## config.mk

```make
export PLATFORM = asap7
export DESIGN_NAME = hazard_ctrl
export DESIGN_NICKNAME = d
export VERILOG_FILES = /design/src/rtl/pipeline_pkg.sv /design/src/rtl/hazard_perf_cnt.sv /design/src/rtl/hazard_ctrl.sv
export SDC_FILE = /design/constraint.sdc
export NUM_CORES = 1
export LEC_CHECK = 0
export BUFFER_PORTS_ARGS = -buffer_cell BUFx3_ASAP7_75t_R
export CAP_MARGIN = 25
export CORE_AREA = 1 1 5.1 5.3
export CORNER = WC
export DETAILED_ROUTE_END_ITERATION = 8
export DIE_AREA = 0 0 6.1 6.3
export PLACE_DENSITY = 0.74
export REMOVE_ABC_BUFFERS = 1
export SYNTH_ARGS = -nofsm -noshare
export SYNTH_HDL_FRONTEND = slang
export SYNTH_SLANG_ARGS = --single-unit
```

## constraint.sdc

```tcl
# times in ps, capacitances in fF
create_clock -name clk -period 490 [get_ports clk]
set_input_delay 49 -clock clk [delete_from_list [all_inputs] [get_ports clk]]
set_output_delay 49 -clock clk [all_outputs]
set_load 5 [all_outputs]
```

## src/rtl/pipeline_pkg.sv

```systemverilog
// Shared pipeline definitions: hazard FSM states and register-file sizing.
// Optional HAZARD_PERF_EN adds performance counters to hazard_ctrl.
package pipeline_pkg;

  localparam int DEF_REG_COUNT = 32;
  localparam int DEF_REG_BITS  = $clog2(DEF_REG_COUNT);

  typedef enum logic [1:0] {
    RUN     = 2'd0,
    MC_WAIT = 2'd1,
    FLUSH   = 2'd2
  } hz_state_t;

endpackage

```

## src/rtl/hazard_perf_cnt.sv

```systemverilog
// Stall-cycle and mispredict-event counters for the hazard controller.
// Instantiated only when HAZARD_PERF_EN is defined.
module hazard_perf_cnt
  import pipeline_pkg::*;
(
  input  logic        clk,
  input  logic        rst,
  input  logic        stall,
  input  logic        flush_event,
  output logic [31:0] stall_cycles,
  output logic [31:0] flush_events
);

  always_ff @(posedge clk) begin
    if (rst) begin
      stall_cycles <= '0;
      flush_events <= '0;
    end else begin
      if (stall)
        stall_cycles <= stall_cycles + 32'd1;
      if (flush_event)
        flush_events <= flush_events + 32'd1;
    end
  end

endmodule

```

## src/rtl/hazard_ctrl.sv

```systemverilog
// Pipeline hazard controller: load-use bubbles, mul/div holds, mispredict flush.
// Define HAZARD_PERF_EN to add perf_stall_cycles / perf_flush_events outputs.
module hazard_ctrl
  import pipeline_pkg::*;
#(
  parameter int REG_COUNT  = DEF_REG_COUNT,
  parameter int REG_BITS   = $clog2(REG_COUNT),
  parameter int BR_PENALTY = 2
) (
  input  logic                clk,
  input  logic                rst,
  input  logic [REG_BITS-1:0] dec_rs1,
  input  logic [REG_BITS-1:0] dec_rs2,
  input  logic                dec_use_rs1,
  input  logic                dec_use_rs2,
  input  logic                exc_valid,
  input  logic                exc_mem_read,
  input  logic [REG_BITS-1:0] exc_rd,
  input  logic                br_resolve,
  input  logic                br_taken,
  input  logic                br_pred,
  input  logic                mc_start,
  input  logic                mc_done,
  output logic                stall_fetch,
  output logic                stall_dec,
  output logic                flush_fetch,
  output logic                flush_dec,
  output logic                redirect,
  output logic                busy
`ifdef HAZARD_PERF_EN
  ,
  output logic [31:0]         perf_stall_cycles,
  output logic [31:0]         perf_flush_events
`endif
);

  localparam int FW = $clog2(BR_PENALTY + 1);

  hz_state_t       state_q, state_d;
  logic [FW-1:0]   fcnt_q, fcnt_d;
  logic            mispredict;
  logic            rs1_hit;
  logic            rs2_hit;
  logic            load_use;

  assign mispredict = br_resolve & (br_taken != br_pred);
  assign rs1_hit    = dec_use_rs1 & (dec_rs1 == exc_rd);
  assign rs2_hit    = dec_use_rs2 & (dec_rs2 == exc_rd);
  assign load_use   = exc_valid & exc_mem_read
                    & (exc_rd != '0) & (rs1_hit | rs2_hit);

  always_comb begin
    state_d     = state_q;
    fcnt_d      = fcnt_q;
    stall_fetch = 1'b0;
    stall_dec   = 1'b0;
    flush_fetch = 1'b0;
    flush_dec   = 1'b0;
    redirect    = 1'b0;
    busy        = 1'b0;
    // Outputs stay quiet through reset so no stage acts on stale state.
    if (!rst) begin
      busy = (state_q != RUN);
      unique case (state_q)
        RUN: begin
          if (mispredict) begin
            redirect    = 1'b1;
            flush_fetch = 1'b1;
            flush_dec   = 1'b1;
            if (BR_PENALTY > 1) begin
              state_d = FLUSH;
              fcnt_d  = FW'(BR_PENALTY - 1);
            end
          end else if (mc_start) begin
            if (!mc_done) begin
              stall_fetch = 1'b1;
              stall_dec   = 1'b1;
              state_d     = MC_WAIT;
            end
          end else if (load_use) begin
            stall_fetch = 1'b1;
            flush_dec   = 1'b1;
          end
        end
        MC_WAIT: begin
          if (mc_done) begin
            state_d = RUN;
          end else begin
            stall_fetch = 1'b1;
            stall_dec   = 1'b1;
          end
        end
        FLUSH: begin
          flush_fetch = 1'b1;
          flush_dec   = 1'b1;
          fcnt_d      = fcnt_q - FW'(1);
          if (fcnt_q == FW'(1))
            state_d = RUN;
        end
        default: begin
          state_d = RUN;
          fcnt_d  = '0;
        end
      endcase
    end
  end

  always_ff @(posedge clk) begin
    if (rst) begin
      state_q <= RUN;
      fcnt_q  <= '0;
    end else begin
      state_q <= state_d;
      fcnt_q  <= fcnt_d;
    end
  end

`ifdef HAZARD_PERF_EN
  hazard_perf_cnt u_perf (
    .clk          (clk),
    .rst          (rst),
    .stall        (stall_fetch),
    .flush_event  (redirect),
    .stall_cycles (perf_stall_cycles),
    .flush_events (perf_flush_events)
  );
`endif

endmodule

```

==> results.toml, run 1 <==
[critical_path]
crit_type = "register to primary output"
path_cells = "INVx4 > OR3x1 > AOI21x1 > AO21x2 > BUFx3"
slowest_delay_ps = 121
crit_slowest_cell = "DFFHQNx1"
cp_top_family = "flip-flops"
cp.arrival_ps = 347
start_kind = "register"
worstSetupEndpointType = "primary output"
crit_buf_inv = 2
worstPathRequired_ps = 441
cp_max_fo = 7

[cts]
cts_hold_buffers = 0
root_buffer = "BUFx2"
clockBufferDepth = 2
cts_tree = "built"
htree_levels = 1
clkTransAtPathRegs_ps = 14
clkSinkCount = 4
numCtsBuffers = 3
clock_latency_ps = 49
cts_resized = 0
cts_setup_buffers = 0

[timing]
timing.final.crit_share_pct = 80.8
finalCriticalPeriod_ps = 396
slew_viol_final = 0
hold_ws_ps = 17.2
worst_clock_skew_ps = 1.80
slew_headroom_pct = 63.5
setup_viol = 0
rsz0062_at_grt = "false"
worstMarginPinSlew_ps = 117
setup_tns_ps = 0
timing.final.ws_setup_ps = 93.9
fmax_mhz = 2520
hold_viol_final = 0

[logic_synthesis]
synth-simple-area-share_pct = 28.2
synth_comb_area_leader = "simple AND/OR/NAND/NOR gates"
ys_seq_area_share_pct = 17.7
syn_avg_cell_area_um2 = 0.124
netlist_instances = 53
netlist_area_um2 = 6.58
synth-xor-area-share_pct = 27.1
ys_ff_latch = 4
synth_adder_area_share_pct = 0
yosysWarnings = 1
synth_compound_area_share_pct = 19.7
ys_types = 19

[finish]
drive_above_1_share_pct = 69.4
layout_common_cells = "BUFx3, XNOR2x2, AND2x2"
finish.net_count = 113
diodes = 0
layout_commonest_cell = "BUFx3"
layout.cells.non_filler = 115
area_growth_pct = 54.5
nFillCells = 123

[placed_design]
place_hpwl_um = 136
gp_congestion = 0.484
dp.cells = 112
io_buffers = 31
dp_slack_ps = 148

[drt]
drtIter0Drc = 9
postRouteAntennaNets = 0
route.detailed.drc = 0
drt-wirelength-per-cell_um = 1.27
vias_per_cell = 5.20
drt-total-wl_um = 146
via_count = 598
first_pass_iters = 2

[power_and_ir_drop]
power.total_uw = 33.4
cellPowerDensity_nw_per_um2 = 3290
p_leak_nw = 130
ir_drop_uv = 1770

[global_routing]
grt_pass1_wl_um = 239
grt_overflow_total = 0
grt_max_degree = 9
grt_usage_pct = 5.00
grt_pass1_vias = 646

[floorplan]
die_h_um = 6.30
start_util_pct = 40.1
die_x_um = 6.10
pin_count = 32
core_area_um2 = 16.4
rows = 15
dieArea_um2 = 38.4

[min_path]
hold_path.class = "input pin to register"

[status]
status = "finished clean"

[flow_run]
maxCapViolations = 0
-- cells in the mapped netlist --
library cell | number | share of area (%)
BUFx2 | 1 | 1.1
AND2x2 | 6 | 8.0
OA21x2 | 2 | 3.1
AND3x1 | 1 | 1.3
BUFx6f | 1 | 2.2
INVx4 | 1 | 1.3
AND4x2 | 4 | 7.1
NAND2x1 | 2 | 2.7
AO21x1 | 2 | 2.7
DFFHQNx1 | 4 | 18
XNOR2x2 | 10 | 24
AO22x1 | 1 | 2.0
AO21x2 | 2 | 3.1
AOI21x1 | 5 | 8.9
XOR2x1 | 1 | 2.7
INVx1 | 4 | 2.7
AND4x1 | 3 | 4.7
OR3x1 | 2 | 2.7
OR5x1 | 1 | 1.8
-- sequential cells by signal, summed over array words and instances, names as in the netlist --
register and count:
fcnt_q 2, state_q 2
-- cell families after synthesis --
family                    Yosys count
AOI/OAI and AO/OA                  12
xor gates and xnor gates           11
buffers and inverters               7
DFF                                 4
and+or+nand+nor                    19
-- power breakdown --
part | internal, mW | switching, mW
clock network | 0.00478 | 0.00281
registers | 0.00876 | 0.00117
logic | 0.00972 | 0.00603
total | 0.0233 | 0.0100
-- per-layer routing --
| layer | up-vias | global-route usage [%] | wire (um) |
|---|---|---|---|
| M1 | 248 | - | - |
| M2 | 281 | 8.87 | 46 |
| M3 | 46 | 7.65 | 54 |
| M4 | 23 | 3.44 | 20 |
| M5 | 0 | 5.33 | 25 |
| M6 | 0 | 0 | 0 |
| M7 | - | 0 | 0 |
-- worst paths after layout --
kind / end / cells after the start / slack [ps] / from
max: stall_fetch / 5 / 94 / state_q[1]$_SDFFE_PP0P_
min: fcnt_q[1]$_SDFFE_PP0P_ / 2 / 17 / rst
max reg2reg: fcnt_q[0]$_SDFFE_PP0P_ / 4 / 224 / state_q[1]$_SDFFE_PP0P_
min reg2reg: fcnt_q[1]$_SDFFE_PP0P_ / 2 / 108 / fcnt_q[1]$_SDFFE_PP0P_
-- final cells by class --
type                       count  area (um2)  share of cell area (%)
timing repair buffer          31        2.71                    26.7
clock buffer                   3       0.219                    2.15
inverter                       5       0.262                    2.58
sequential                     4        1.17                    11.5
multi-input combinational     42        4.93                    48.5
tap                           30       0.875                    8.61
-- metrics by stage --
step | utilization [%] | instance area (um2)
2_1_floorplan | - | 6.36
3_3_place_gp | 60.6 | 9.94
3_5_place_dp | 60.6 | 9.94
4_1_cts | 62.0 | 10.2
5_1_grt | 62.0 | 10.2
6_report | 62.0 | 10.2
Power figures use the tool's default switching activity.
==> run 2, diff against run 1 <==
==> constraint.sdc (replaced) <==
# times in ps, capacitances in fF
create_clock -name clk -period 395 [get_ports clk]
set_input_delay 39.5 -clock clk [delete_from_list [all_inputs] [get_ports clk]]
set_output_delay 39.5 -clock clk [all_outputs]
set_load 5 [all_outputs]
==> results.toml, run 2 (same netlist as run 1, synthesis figures left out) <==
[critical_path]
worstPathRequired_ps = 356
crit_end = "stall_fetch"
crit_start = "state_q[1]$_SDFFE_PP0P_"
r2r_slack_ps = 132
reg2reg_depth = 4
crit-reg2reg-launch = "state_q[1]$_SDFFE_PP0P_"
worstSetupEndpointType = "primary output"
r2r_end = "fcnt_q[1]$_SDFFE_PP0P_"
crit_type = "register to primary output"
cp.arrival_ps = 315
start_kind = "register"
cp_max_fo = 6

[power_and_ir_drop]
seqPwrFrac_pct = 27.9
p_leak_nw = 133
p_clk_share_pct = 23.0
p_switching_uw = 12.6
combPwrFrac_pct = 49.1
cellPowerDensity_nw_per_um2 = 4060
intPower_uw = 29.1
power.total_uw = 41.8
ir_drop_uv = 1760
switching_share_pct = 30.2

[finish]
area_growth_pct = 56.8
finish.net_count = 115
drive_above_1_share_pct = 70.1
layout_commonest_cell = "BUFx3"
layout.cells.non_filler = 117
nFillCells = 105
diodes = 0
largest_registers = "fcnt_q: 2 flops, state_q: 2 flops"
layout_common_cells = "BUFx3, XNOR2x2, AND2x2"

[timing]
setup_viol = 0
slew_viol_final = 0
slew_headroom_pct = 81.4
timing.final.crit_share_pct = 89.8
fmax_mhz = 2820
hold_viol_final = 0
finalCriticalPeriod_ps = 355
worstMarginPinSlew_ps = 59.5
setup_tns_ps = 0
rsz0062_at_grt = "false"
worst_clock_skew_ps = 1.76

[min_path]
hold_path.class = "input pin to register"
worstHoldStart = "rst"
hold_depth = 2

[global_routing]
grt_usage_pct = 5.04
grt_max_degree = 8
grt_overflow_total = 0
grt_pass1_wl_um = 245
grt_pass1_vias = 694

[drt]
drt-wirelength-per-cell_um = 1.26
drt-total-wl_um = 147
first_pass_iters = 2
via_count = 590
route.detailed.drc = 0
vias_per_cell = 5.04
drtIter0Drc = 7
postRouteAntennaNets = 0

[cts]
cts_resized = 0
numCtsBuffers = 3
clkTransAtPathRegs_ps = 15
cts_setup_buffers = 0
cts_tree = "built"
root_buffer = "BUFx2"
clock_latency_ps = 49
clkSinkCount = 4
cts_hold_buffers = 0
clockBufferDepth = 2
htree_levels = 1

[floorplan]
dieArea_um2 = 38.4
die_h_um = 6.30
die_x_um = 6.10
pin_count = 32
rows = 15
core_area_um2 = 16.4
start_util_pct = 40.1

[placed_design]
gp_congestion = 0.475
io_buffers = 31
dp.cells = 114
place_hpwl_um = 133

[flow_run]
maxCapViolations = 0

[status]
status = "finished clean"
==> run 2: worst min path at each step <==
stage	to	slack [ps]
after global placement	fcnt_q[1]$_SDFFE_PP0P_	61
after global routing	fcnt_q[1]$_SDFFE_PP0P_	8
final	fcnt_q[1]$_SDFFE_PP0P_	7
after detailed placement	fcnt_q[1]$_SDFFE_PP0P_	62
after CTS	fcnt_q[1]$_SDFFE_PP0P_	8
after floorplan	fcnt_q[1]$_SDFFE_PP0P_	31
==> run 2: area by class of cell <==
class	count	area [um2]	share of cell area, %
clock buffers	3	0.219	2.12
inverters	5	0.262	2.55
multi-input cells	42	4.93	47.8
flip-flops and latches	4	1.17	11.3
well taps	30	0.875	8.49
repair buffers	33	2.86	27.7
==> run 2: power by group through the flow <==
stage | logic, mW | registers, mW | clock network (mW)
after global routing | 0.0215 | 0.0117 | 0.00995
after detailed placement | 0.0207 | 0.0119 | 0
after global placement | 0.0206 | 0.0119 | 0
final | 0.0205 | 0.0117 | 0.00961
after CTS | 0.0207 | 0.0117 | 0.00963
after floorplan | 0.0122 | 0.0124 | 0
==> run 2: metal layers <==
metal | vias to the layer above | share of wire (%) | routed length [um] | global-route usage [%]
M2 | 279 | 33 | 49 | 8.97
M5 | 0 | 18 | 27 | 5.88
M6 | 0 | 0 | 0 | 0
M1 | 252 | - | - | -
M7 | - | 0 | 0 | 0
M3 | 36 | 38 | 56 | 8.06
M4 | 23 | 8.8 | 13 | 2.41
==> run 2: critical path: stages, from the launching register on <==
cell and delay [ps]:
DFFHQNx1 92, BUFx2 54, AND4x2 55, AO21x2 31
BUFx3 33
==> run 2: stage by stage <==
| stage | area [um2] | util [%] | hold WS, ps | setup WS, ps |
|---|---|---|---|---|
| final | 10.3 | 62.8 | 7.45 | 40.1 |
| after global routing | 10.3 | 62.8 | 7.75 | 31.6 |
| after CTS | 10.3 | 62.8 | 7.82 | 38.1 |
| after detailed placement | 10.1 | 61.5 | 62.3 | 82.4 |
| after global placement | 10.1 | 61.5 | 61.5 | 85.1 |
| after floorplan | 6.36 | - | 30.8 | 50.5 |
==> run 3, diff against run 2 <==
==> constraint.sdc (replaced) <==
# times in ps, capacitances in fF
create_clock -name clk -period 379 [get_ports clk]
set_input_delay 37.9 -clock clk [delete_from_list [all_inputs] [get_ports clk]]
set_output_delay 37.9 -clock clk [all_outputs]
set_load 5 [all_outputs]
==> results.toml, run 3 (same netlist as run 1, synthesis figures left out) <==
[power_and_ir_drop]
p_leak_nw = 133
cellPowerDensity_nw_per_um2 = 4230
ir_drop_uv = 1660
power.total_uw = 43.6

[global_routing]
grt_busiest_layer = "M2"
grt_usage_pct = 5.19
grtUsagem4_pct = 2.75
grt_pass1_vias = 653
grt_overflow_total = 0
grt_util_m2_pct = 9.82
grt_pass1_wl_um = 246
grt_max_degree = 8
use_m3_pct = 7.97

[timing]
timing.final.ws_setup_ps = 27.2
finalCriticalPeriod_ps = 352
worstMarginPinSlew_ps = 59.3
setup_viol = 0
slew_viol_final = 0
fmax_mhz = 2840
hold_viol_final = 0
timing.final.crit_share_pct = 92.8
worst_clock_skew_ps = 1.91
setup_tns_ps = 0
rsz0062_at_grt = "false"
slew_headroom_pct = 81.5
hold_ws_ps = 5.94

[cts]
cts_resized = 0
clkTransAtPathRegs_ps = 14
root_buffer = "BUFx2"
clockBufferDepth = 2
cts_hold_buffers = 0
clkSinkCount = 4
htree_levels = 1
clock_latency_ps = 50
cts_setup_buffers = 0
cts_tree = "built"
numCtsBuffers = 3

[floorplan]
die_h_um = 6.30
pin_count = 32
die_x_um = 6.10
rows = 15
start_util_pct = 40.1
dieArea_um2 = 38.4
core_area_um2 = 16.4

[critical_path]
worstPathRequired_ps = 341
worstSetupEndpointType = "primary output"
start_kind = "register"
cp_max_fo = 6
cp.arrival_ps = 314
crit_slowest_cell = "DFFHQNx1"
crit_type = "register to primary output"
slowest_delay_ps = 92
path_cells = "BUFx2 > AND4x2 > AO21x2 > BUFx3"

[finish]
area_growth_pct = 56.8
utilization_pct = 62.8
layout_common_cells = "BUFx3, XNOR2x2, AND2x2"
diodes = 0
drive_above_1_share_pct = 70.1
layout_commonest_cell = "BUFx3"
largest_registers = "fcnt_q: 2 flops, state_q: 2 flops"
finish.net_count = 115
nFillCells = 102

[flow_run]
maxCapViolations = 0

[drt]
first_pass_iters = 2
drt-wirelength-per-cell_um = 1.23
drt-total-wl_um = 144
via_count = 582
route.detailed.drc = 0
wl_m3_um = 56
vias_per_cell = 4.97
postRouteAntennaNets = 0
routedLengthm2_um = 49
wl_m4_um = 14
drtIter0Drc = 9

[placed_design]
place_hpwl_um = 132
io_buffers = 31
gp_congestion = 0.475
dp_slack_ps = 70.8

[min_path]
hold_path.class = "input pin to register"

[status]
status = "finished clean"
run 3: through the flow:
step / cells / area, um2
3_3_place_gp: 114 / 10.1
2_1_floorplan: 51 / 6.36
4_1_cts: 117 / 10.3
6_report: 117 / 10.3
5_1_grt: 117 / 10.3
3_5_place_dp: 114 / 10.1
run 3: layout make-up:
type | instances | area [um2] | share of cell area [%]
flip-flops and latches | 4 | 1.17 | 11.3
multi-input cells | 42 | 4.93 | 47.8
inverters | 5 | 0.262 | 2.55
well taps | 30 | 0.875 | 8.49
repair buffers | 33 | 2.86 | 27.7
clock buffers | 3 | 0.219 | 2.12
run 3: final timing paths:
| path | startpoint | end | slack [ps] | cells after the start |
|---|---|---|---|---|
| hold reg to reg | fcnt_q[1]$_SDFFE_PP0P_ | fcnt_q[1]$_SDFFE_PP0P_ | 107 | 2 |
| hold / removal | rst | fcnt_q[1]$_SDFFE_PP0P_ | 6 | 2 |
| setup reg to reg | state_q[1]$_SDFFE_PP0P_ | fcnt_q[1]$_SDFFE_PP0P_ | 117 | 4 |
| setup / recovery | state_q[1]$_SDFFE_PP0P_ | stall_fetch | 27 | 4 |
run 3: report_power, final:
group / internal (mW) / total (mW) / switching, mW
logic: 0.0128 / 0.0214 / 0.00848
registers: 0.0113 / 0.0122 / 0.000855
clock network: 0.00619 / 0.0100 / 0.00382
total: 0.0303 / 0.0436 / 0.0131
run 3: critical path: cells and delay by family, from the launching register on:
kind                   cells  cell delay [ps]
buffers and inverters      2               86
AND/OR/NAND/NOR            1               54
AO/OA/AOI/OAI              1               31
flip-flops                 1               92
run 3: layer usage:
layer | part of all wire [%] | up-vias
M6 | 0 | 0
M2 | 34 | 268
M4 | 9.7 | 25
M7 | 0 | -
M5 | 16 | 0
M3 | 39 | 37
M1 | - | 252
